<file path="src/rtl/controller_pkg.sv">
// Shared definitions for the controller packet receiver: FSM states, sync marker,
// button bit positions and the UART bit-level state encodings.
package controller_pkg;

   typedef enum logic [1:0] {
      ST_HUNT    = 2'd0,
      ST_PAYLOAD = 2'd1,
      ST_CHECK   = 2'd2
   } rx_state_e;

   localparam logic [7:0] DEFAULT_SYNC_BYTE = 8'hA5;

   localparam int BTN_JUMP  = 0;
   localparam int BTN_DASH  = 1;
   localparam int BTN_LEFT  = 2;
   localparam int BTN_RIGHT = 3;
   localparam int BTN_UP    = 4;
   localparam int BTN_DOWN  = 5;
   localparam int BTN_Y     = 6;

   localparam logic [1:0] UART_IDLE  = 2'd0;
   localparam logic [1:0] UART_START = 2'd1;
   localparam logic [1:0] UART_DATA  = 2'd2;
   localparam logic [1:0] UART_STOP  = 2'd3;

   function automatic logic [7:0] sat_inc8(input logic [7:0] value);
      return (value == 8'hFF) ? value : value + 8'd1;
   endfunction

endpackage

</file>
<file path="src/rtl/uart_rx.sv">
// 8N1 UART receiver: mid-bit sampling, one-cycle valid strobe, bytes with a
// broken stop bit are dropped so they never reach the packet FSM.
module uart_rx
   import controller_pkg::*;
#(
   parameter int CLKS_PER_BIT = 868
) (
   input  logic       clk,
   input  logic       rst_n,
   input  logic       rx,
   output logic [7:0] data,
   output logic       valid
);

   localparam int CNT_W = (CLKS_PER_BIT > 1) ? $clog2(CLKS_PER_BIT) : 1;
   localparam logic [CNT_W-1:0] FULL_CNT = CNT_W'(CLKS_PER_BIT - 1);
   localparam logic [CNT_W-1:0] HALF_CNT = CNT_W'((CLKS_PER_BIT - 1) / 2);

   logic             rx_meta;
   logic             rx_sync;
   logic [1:0]       state;
   logic [CNT_W-1:0] clk_cnt;
   logic [2:0]       bit_idx;
   logic [7:0]       shift;

   // NOTE: sequential state uses <= so every flop samples pre-edge values;
   // blocking here would turn the two-stage synchroniser into one wire.
   always_ff @(posedge clk or negedge rst_n) begin
      if (!rst_n) begin
         rx_meta <= 1'b1;
         rx_sync <= 1'b1;
      end else begin
         rx_meta <= rx;
         rx_sync <= rx_meta;
      end
   end

   always_ff @(posedge clk or negedge rst_n) begin
      if (!rst_n) begin
         state   <= UART_IDLE;
         clk_cnt <= '0;
         bit_idx <= '0;
         shift   <= '0;
         data    <= '0;
         valid   <= 1'b0;
      end else begin
         valid <= 1'b0;
         case (state)
            UART_IDLE: begin
               clk_cnt <= '0;
               if (!rx_sync) state <= UART_START;
            end
            UART_START: begin
               // Re-check the start bit at its centre to reject line glitches.
               if (clk_cnt == HALF_CNT) begin
                  clk_cnt <= '0;
                  bit_idx <= '0;
                  state   <= rx_sync ? UART_IDLE : UART_DATA;
               end else begin
                  clk_cnt <= clk_cnt + 1'b1;
               end
            end
            UART_DATA: begin
               if (clk_cnt == FULL_CNT) begin
                  clk_cnt <= '0;
                  shift   <= {rx_sync, shift[7:1]};
                  if (bit_idx == 3'd7) state <= UART_STOP;
                  else bit_idx <= bit_idx + 3'd1;
               end else begin
                  clk_cnt <= clk_cnt + 1'b1;
               end
            end
            UART_STOP: begin
               if (clk_cnt == FULL_CNT) begin
                  clk_cnt <= '0;
                  state   <= UART_IDLE;
                  if (rx_sync) begin
                     data  <= shift;
                     valid <= 1'b1;
                  end
               end else begin
                  clk_cnt <= clk_cnt + 1'b1;
               end
            end
            default: state <= UART_IDLE;
         endcase
      end
   end

endmodule

</file>
<file path="src/rtl/controller_packet_rx.sv">
// Framed, checksummed button-packet receiver: publishes a registered button
// vector with press/release strobes and a watchdog-derived link status.
module controller_packet_rx
   import controller_pkg::*;
#(
   parameter int         CLKS_PER_BIT   = 868,
   parameter int         NUM_BYTES      = 2,
   parameter logic [7:0] SYNC_BYTE      = DEFAULT_SYNC_BYTE,
   parameter int         GAP_CYCLES     = 200_000,
   parameter int         TIMEOUT_CYCLES = 10_000_000,
   localparam int        NB             = 8 * NUM_BYTES
) (
   input  logic          clk,
   input  logic          rst_n,
   input  logic          uart_rx_in,
   output logic [NB-1:0] buttons,
   output logic [NB-1:0] pressed,
   output logic [NB-1:0] released,
   output logic          connected,
   output logic          frame_ok,
   output logic          frame_err,
   output logic [7:0]    err_count
);

   localparam int GAP_W = $clog2(GAP_CYCLES + 1);
   localparam int WD_W  = $clog2(TIMEOUT_CYCLES + 1);
   localparam int IDX_W = $clog2(NUM_BYTES + 1);

   localparam logic [GAP_W-1:0] GAP_LAST   = GAP_W'(GAP_CYCLES - 1);
   localparam logic [WD_W-1:0]  WD_LAST    = WD_W'(TIMEOUT_CYCLES - 1);
   localparam logic [WD_W-1:0]  WD_EXPIRED = WD_W'(TIMEOUT_CYCLES);
   localparam logic [IDX_W-1:0] IDX_LAST   = IDX_W'(NUM_BYTES - 1);

   logic [7:0]       rx_data;
   logic             rx_valid;
   rx_state_e        state;
   logic [IDX_W-1:0] idx;
   logic [7:0]       xor_acc;
   logic [NB-1:0]    shadow;
   logic [GAP_W-1:0] gap_cnt;
   logic [WD_W-1:0]  wd_cnt;

   logic check_byte;
   logic good_frame;
   logic bad_frame;
   logic wd_expire;

   uart_rx #(
      .CLKS_PER_BIT(CLKS_PER_BIT)
   ) u_uart_rx (
      .clk  (clk),
      .rst_n(rst_n),
      .rx   (uart_rx_in),
      .data (rx_data),
      .valid(rx_valid)
   );

   assign check_byte = rx_valid && (state == ST_CHECK);
   assign good_frame = check_byte && (rx_data == xor_acc);
   assign bad_frame  = check_byte && (rx_data != xor_acc);
   // A good frame in the expiry cycle wins, so expiry is suppressed by it.
   assign wd_expire  = !good_frame && (wd_cnt == WD_LAST);

   // NOTE: the shadow register is reset with the rest of the datapath; it is a
   // handful of flops, not a RAM, and a deterministic value keeps sims clean.
   always_ff @(posedge clk or negedge rst_n) begin
      if (!rst_n) begin
         state   <= ST_HUNT;
         idx     <= '0;
         xor_acc <= '0;
         shadow  <= '0;
         gap_cnt <= '0;
      end else if (rx_valid) begin
         gap_cnt <= '0;
         case (state)
            ST_HUNT: begin
               if (rx_data == SYNC_BYTE) begin
                  idx     <= '0;
                  xor_acc <= '0;
                  state   <= ST_PAYLOAD;
               end
            end
            ST_PAYLOAD: begin
               for (int b = 0; b < NUM_BYTES; b++) begin
                  if (idx == IDX_W'(b)) shadow[b*8 +: 8] <= rx_data;
               end
               xor_acc <= xor_acc ^ rx_data;
               idx     <= idx + 1'b1;
               if (idx == IDX_LAST) state <= ST_CHECK;
            end
            ST_CHECK: state <= ST_HUNT;
            default:  state <= ST_HUNT;
         endcase
      end else if (state != ST_HUNT) begin
         // Inter-byte silence abandons the partial frame without flagging an error.
         if (gap_cnt == GAP_LAST) begin
            gap_cnt <= '0;
            state   <= ST_HUNT;
         end else begin
            gap_cnt <= gap_cnt + 1'b1;
         end
      end else begin
         gap_cnt <= '0;
      end
   end

   always_ff @(posedge clk or negedge rst_n) begin
      if (!rst_n) begin
         buttons   <= '0;
         pressed   <= '0;
         released  <= '0;
         connected <= 1'b0;
         frame_ok  <= 1'b0;
         frame_err <= 1'b0;
         err_count <= '0;
         wd_cnt    <= '0;
      end else begin
         pressed   <= '0;
         released  <= '0;
         frame_ok  <= 1'b0;
         frame_err <= 1'b0;

         if (good_frame) wd_cnt <= '0;
         else if (wd_cnt != WD_EXPIRED) wd_cnt <= wd_cnt + 1'b1;

         if (good_frame) begin
            buttons   <= shadow;
            pressed   <= shadow & ~buttons;
            released  <= buttons & ~shadow;
            connected <= 1'b1;
            frame_ok  <= 1'b1;
         end else if (wd_expire) begin
            buttons   <= '0;
            released  <= buttons;
            connected <= 1'b0;
         end

         if (bad_frame) begin
            frame_err <= 1'b1;
            err_count <= sat_inc8(err_count);
         end
      end
   end

endmodule
</file>
<file path="config.mk">
export PLATFORM = asap7
export DESIGN_NAME = controller_packet_rx
export DESIGN_NICKNAME = d
export VERILOG_FILES = /design/src/rtl/controller_pkg.sv /design/src/rtl/uart_rx.sv /design/src/rtl/controller_packet_rx.sv
export SDC_FILE = /design/constraint.sdc
export NUM_CORES = 1
export LEC_CHECK = 0
export ABC_AREA = 1
export BUFFER_PORTS_ARGS = -buffer_cell BUFx2_ASAP7_75t_R
export CAP_MARGIN = 20
export CORE_ASPECT_RATIO = 0.5
export CORE_MARGIN = 1
export CORE_UTILIZATION = 65
export CORNER = BC
export DETAILED_ROUTE_END_ITERATION = 6
export PLACE_DENSITY = 0.95
export SYNTH_ARGS = -nofsm -noshare
export SYNTH_HDL_FRONTEND = slang
export SYNTH_HIERARCHICAL = 1
export SYNTH_MINIMUM_KEEP_SIZE = 0
export SYNTH_SLANG_ARGS = --single-unit
</file>
<file path="constraint.sdc">
# times in ps, capacitances in fF
create_clock -name clk -period 350 [get_ports clk]
set_input_delay 35 -clock clk [delete_from_list [all_inputs] [get_ports clk]]
set_output_delay 35 -clock clk [all_outputs]
set_load 5 [all_outputs]
</file>
==> results.txt, run 1 <==
Total GRT Usage: 0.112
Clock Pin Slew Worst Setup and Hold Paths: 13 ps
CTS root buffer: BUFx4
CTS tree: built
# DRC: 0
Routability cong.: 0.571
Synth cell count leaders: DFFASRHQNx1, INVx1, NOR2x1
WL/cell: 1.88 um
Clk_skew: 4.72 ps
WP data required: 398 ps
Max_cap viols: 0
Final HPWL DP: 1.62 mm
Synth Register Bits: 163
Row cnt: 36
Post-synth top area share: 0.478
Nets: 1125
Ant. Diodes: 0
Hold Violations, Final: 0
Fmax: 3900 MHz
Reg2reg start: wd_cnt[2]
Total die area: 263 sq um
Top post-synthesis cells by area: DFFASRHQNx1, NOR2x1, OAI21x1
Status: finished, final reports clean
Initial Util: 0.669
Slew Viols, Final: 0
HP Class: in2reg
Total CTS buffers: 17
Internal reg-to-reg setup slack: 94 ps
Yosys warns: 33
Sw Share: 0.306
RSZ-0062 raised after global routing: false
Crit-path cells: NOR2x2 -> NAND2x2 -> NOR2x2 -> NAND2x2 -> INVx2 -> NAND2x2 -> NAND2x2 -> INVx6 -> NOR2x1
Maximum clock insertion buffer count: 2
Clk network pwr share: 0.606
Die X-Extent: 21.9 um
Sw Pwr: 0.329 mW
Total grt overflow: 0
Worst-Skew Late Latency: 65 ps
Vias in the first global route: 7817
CTS H-tree depth: 4
R2r worst-path depth: 9
WP buf/inv: 2
Count leader, synth: DFFASRHQNx1
Yosys top cell by area: DFFASRHQNx1
Cells after synthesis: 888
Leakage: 70.2 nW
Drt first pass iters: 4
Share of cells above drive strength 1: 0.188
Post-route setup TNS: 0 ps
PD cells: 7310 mW/mm^2
Clock Sinks: 163
Cts repair resizes: 0
Crit path max fanout: 17
Slew of the pin with the lowest slew margin: 124 ps
CP Class: reg2reg
DR iter-0 viols: 155
Final period util: 0.732
IO Count: 62
Critical path's most frequent cell: NAND2x2
Max IR drop VDD: 3410 uV
Gate power share: 0.033
Utilization after layout: 0.763
Post-layout min period: 256 ps
Syn_area_per_cell: 0.145 sq um
Register area share after synthesis: 0.478
Critical path launch point type: flop
IO Port Bufs: 61
R2r endpoint: released[1]
Worst Hold Endpoint: u_uart_rx/rx_meta
Hold Crit Depth: 4
Via count: 8157
Top_reg_cell synth: DFFASRHQNx1
Internal power: 0.748 mW
Syn-to-layout area delta: 14.1%
Final wirelength: 2.27 mm
Via/cell ratio: 6.76
Crit path DAT: 305 ps
Crit path max-delay cell type: DFFASRHQNx1
Reg power frac: 0.361
Fillers: 771
Largest stage delay, worst path: 59 ps
Cell Area, Synth: 129 sq um
Slew Limit Headroom: 0.611
Largest net degree at the start of global routing: 49
CP delay by family, top: simple AND/OR/NAND/NOR gates
Antenna Nets Post-Route: 0
Overall power: 1.08 mW
Core Region: 193 sq um
Die height: 12.0 um
Ys async rst share: 1.00
Min-delay src: uart_rx_in
Distinct cell type count after synthesis: 35
Crit. End Element: flop
Final setup fails: 0
Global-route wire length before repair: 3.79 mm
==> tightest hold or removal path, stage by stage <==
cell	delay [ps]
BUFx2	10
BUFx2	12
BUFx2	12
BUFx2	12
==> stage by stage <==
step	cells	worst slack, ps	cell area, sq um	hold WS [ps]
after floorplan	1049	141	136	9.21
after global placement	1169	112	141	31.7
after detailed placement	1169	107	141	31.4
after CTS	1206	97.7	147	0.448
after global routing	1207	85.0	147	4.08
final	1207	93.7	147	6.25
==> power by group through the flow <==
stage	clock network, mW	logic [mW]	registers [mW]
CTS	0.654	0.0334	0.389
global route	0.679	0.0381	0.388
global placement	0	0.0319	0.399
detailed placement	0	0.0322	0.399
finish	0.653	0.0352	0.389
floorplan	0	0.0165	0.399
==> per-layer routing <==
layer  global-route usage  wire, um
M2                  0.250       745
M6                      0         1
M3                  0.246      1210
M4                 0.0234       255
M5                 0.0286        57
M7                      0         0
==> placed cells by master (no fill, tap or decap), types with 2 or more instances in the layout <==
cell type,n
BUFx3,5
OA21x2,4
AND2x2,15
OAI22x1,8
XOR2x2,27
OR4x1,2
NAND3x2,3
AO21x1,36
AOI21x1,12
NOR3x1,8
NAND3x1,13
BUFx10,16
NAND2x1,99
AND3x1,45
INVx3,2
XNOR2x2,14
INVx2,4
BUFx8,2
TIEHIx1,163
BUFx2,66
NOR2x2,20
AO21x2,2
INVx1,160
OR2x2,4
OAI21x1,79
BUFx12,2
NOR2x1,128
DFFASRHQNx1,163
INVx5,5
AND4x1,4
NAND2x2,12
INVx4,2
==> cell type report <==
class                      instances  area (sq um)  area share
multi-input combinational        540          57.9       0.393
inverter                         165          7.35      0.0499
sequential                       163          61.8       0.419
tie                              163          7.13      0.0484
clock inverter                    11          1.50      0.0102
timing repair buffer              72          5.39      0.0366
tap                               72          2.10      0.0142
clock buffer                      21          4.18      0.0284
==> logic make-up (layout without fill, tap and decap cells) <==
kind of cell           after synthesis  in the layout  synth area share
AO/OA/AOI/OAI                      142            142             0.122
flip-flops                         163            163             0.478
buffers and inverters              183            269            0.0728
XOR/XNOR                            42             42            0.0523
AND/OR/NAND/NOR                    356            356             0.274
other                                2            163          0.000677
==> registers in the layout (all words and copies together) (netlist names), 2 cells and up <==
name and cells:
u_uart_rx/bit_idx 3, pressed 16, idx 2, wd_cnt 24
xor_acc 8, u_uart_rx/state 2, shadow 16, buttons 16
u_uart_rx/shift 8, released 16, u_uart_rx/clk_cnt 10, err_count 8
state 2, gap_cnt 18, u_uart_rx/data 8
==> repair_timing <==
item / 4_1_cts / 5_1_grt
setup buffers: 0 / 0
hold buffers: 5 / 1
hold endpoints to repair: 44 / 3
==> worst max path at each step <==
| stage | start | endpoint | slack (ps) | cells after the start |
|---|---|---|---|---|
| detailed placement | wd_cnt[2] | released[0] | 107 | 9 |
| global route | wd_cnt[2] | released[0] | 85 | 9 |
| CTS | wd_cnt[2] | released[0] | 98 | 9 |
| finish | wd_cnt[2] | released[1] | 94 | 9 |
| floorplan | u_uart_rx/data[6] | released[10] | 141 | 9 |
| global placement | state[1] | pressed[2] | 112 | 7 |
No activity file was read; power rests on OpenSTA's default activity.
==> run 2: changes to the inputs <==
Settings changed: CORE_UTILIZATION 65 to 55, PLACE_DENSITY 0.95 to 0.89.
Clock period 350 ps to 220 ps, I/O delays scaled along.
==> run 2 against run 1 <==
Against the previous run: utilization is 9.3 points lower; wire length down 4.0%; first-iteration DRC count increased by 53%; clock power is 110% higher; highest routed layer is now M5.
==> results.txt, run 2 (same netlist as run 1, synthesis figures left out) <==
Status: finished, final reports clean
M2 Wirelength: 753 um (+1.1%)
Clock Sinks: 163 (unchanged)
Total die area: 304 sq um (+16%)
Die height: 12.8 um (+7.3%)
Post-layout min period: 215 ps (-41.6 ps)
RSZ-0062 raised after global routing: false
Largest register FFs: 24 (unchanged)
Crit path DAT: 257 ps (-47 ps)
CP delay by family, top: simple AND/OR/NAND/NOR gates
Ant. Diodes: 0 (unchanged)
Crit path max-delay cell type: DFFASRHQNx1
Cts repair resizes: 0 (unchanged)
WL M4: 225 um (-12%)
HP Class: in2reg
# DRC: 0 (unchanged)
Slew Viols, Final: 0 (unchanged)
Via/cell ratio: 6.54 (-3.2%)
CP Launch Point: u_uart_rx/data[5]
PD cells: 13600 mW/mm^2 (+85%)
Syn-to-layout area delta: 17.9%
Critical path launch point type: flop
Largest stage delay, worst path: 39 ps (-20 ps)
Hold Violations, Final: 0 (unchanged)
Die X-Extent: 23.7 um (+7.9%)
Worst hold slack: 8.78 ps (+2.53 ps)
M3 wire length: 1.15 mm (-4.7%)
Global-route wire length before repair: 3.66 mm (-3.6%)
CTS root buffer: BUFx8
Worst-Skew Late Latency: 60 ps (-5 ps)
Core Region: 227 sq um (+18%)
Max_cap viols: 0 (unchanged)
CTS H-tree depth: 4 (unchanged)
Final setup fails: 0 (unchanged)
Vias in the first global route: 7671 (-1.9%)
WP buf/inv: 2 (unchanged)
Crit path max fanout: 31 (+14)
Total CTS buffers: 17 (unchanged)
WL/cell: 1.76 um (-6.6%)
Fmax: 4660 MHz (+19%)
Row cnt: 39 (+8.3%)
Last element of the critical path: wd_cnt[13]
R2r worst-path depth: 7 (-2)
Leakage: 76.4 nW (+8.8%)
IO Count: 62 (unchanged)
DR iter-0 viols: 237 (+53%)
Most frequent cells in the layout: DFFASRHQNx1, TIEHIx1, INVx1
Share of cells above drive strength 1: 0.207 (+0.0189)
Nets: 1152 (+2.4%)
Via count: 8109 (-0.59%)
Initial Util: 0.568 (-0.101)
Clock Pin Slew Worst Setup and Hold Paths: 11 ps (-3 ps)
Crit. End Element: flop
Drt first pass iters: 3 (-1)
Min-delay src: uart_rx_in
Max layer used: M5
Final wirelength: 2.18 mm (-4.0%)
Post-Place Cells: 1199 (+2.6%)
WP data required: 263 ps (-136 ps)
Largest net degree at the start of global routing: 59 (+20%)
Levels on crit path: 7 (-2)
Antenna Nets Post-Route: 0 (unchanged)
Final HPWL DP: 1.58 mm (-2.8%)
Max IR drop VDD: 10400 uV (+210%)
CTS tree: built
Utilization after layout: 0.669 (-0.0935)
Slew Limit Headroom: 0.611 (about the same)
Crit-path cells: INVx1 -> XOR2x2 -> NAND2x1 -> NOR2x2 -> NAND3x2 -> BUFx6f -> AND3x1
Routability cong.: 0.599 (+4.9%)
Post-route setup TNS: 0 ps (unchanged)
Clk_skew: 5.05 ps (+0.329 ps)
R2r endpoint: wd_cnt[13]
Internal reg-to-reg setup slack: 5 ps (-88 ps)
Slew of the pin with the lowest slew margin: 124 ps (-0.0485 ps)
Reg2reg start: u_uart_rx/data[5]
Final period util: 0.976 (+0.244)
CP Class: reg2reg
Setup Buffers After CTS: 0 (unchanged)
IO Port Bufs: 61 (unchanged)
Non-filler instance count after layout: 1240 (+2.7%)
Largest reg by FF count: wd_cnt
Total grt overflow: 0 (unchanged)
Total GRT Usage: 0.0916 (-0.0204)
Top Registers: wd_cnt (24), gap_cnt (18)
Maximum clock insertion buffer count: 2 (unchanged)
==> run 2: worst min path at each step <==
stage	to	slack, ps	depth (start not counted)
finish	u_uart_rx/rx_meta	9	5
global route	u_uart_rx/rx_meta	7	5
CTS	u_uart_rx/rx_meta	6	5
detailed placement	u_uart_rx/rx_meta	23	1
global placement	u_uart_rx/rx_meta	23	1
floorplan	u_uart_rx/rx_meta	-4	0
==> run 2: worst reg2reg max path, delay by kind of cell (launching register included) <==
kind / cells / stage delay, ps
buffers and inverters: 2 / 50
and+or+nand+nor: 4 / 80
xor gates and xnor gates: 1 / 30
DFF: 1 / 39
==> run 2: timing repair <==
action	in CTS	in global routing
hold buffers	9	0
endpoints found under the setup margin	0	1
hold endpoints to repair	40	0
==> run 2: metal layers <==
layer,global-route usage,up-vias
M1,-,3078
M6,0,0
M4,0.0250,60
M5,0.0197,0
M3,0.197,471
M7,0,-
M2,0.206,4500
==> run 2: power by group <==
group | internal, mW | total [mW] | switching (mW)
Sequential | 0.620 | 0.620 | 0.000513
Clock | 0.856 | 1.38 | 0.527
Combinational | 0.00855 | 0.0599 | 0.0513
==> run 2: per-stage QoR <==
| stage | setup slack (ps) | area (sq um) | total power [mW] |
|---|---|---|---|
| after global placement | 16.4 | 144 | 0.689 |
| after detailed placement | 13.0 | 144 | 0.689 |
| after CTS | 8.40 | 152 | 2.07 |
| final | 5.30 | 152 | 2.06 |
| after global routing | 1.03 | 152 | 2.11 |
| after floorplan | 10.9 | 136 | 0.661 |
==> run 2: final cells by class <==
type                       instances  area, sq um
tap                               78         2.27
fill                             995         75.2
tie                              163         7.13
multi-input combinational        540         57.9
timing repair buffer              99         8.24
clock buffer                      22         6.36
clock inverter                    10         1.21
sequential                       163         61.8
inverter                         165         7.35
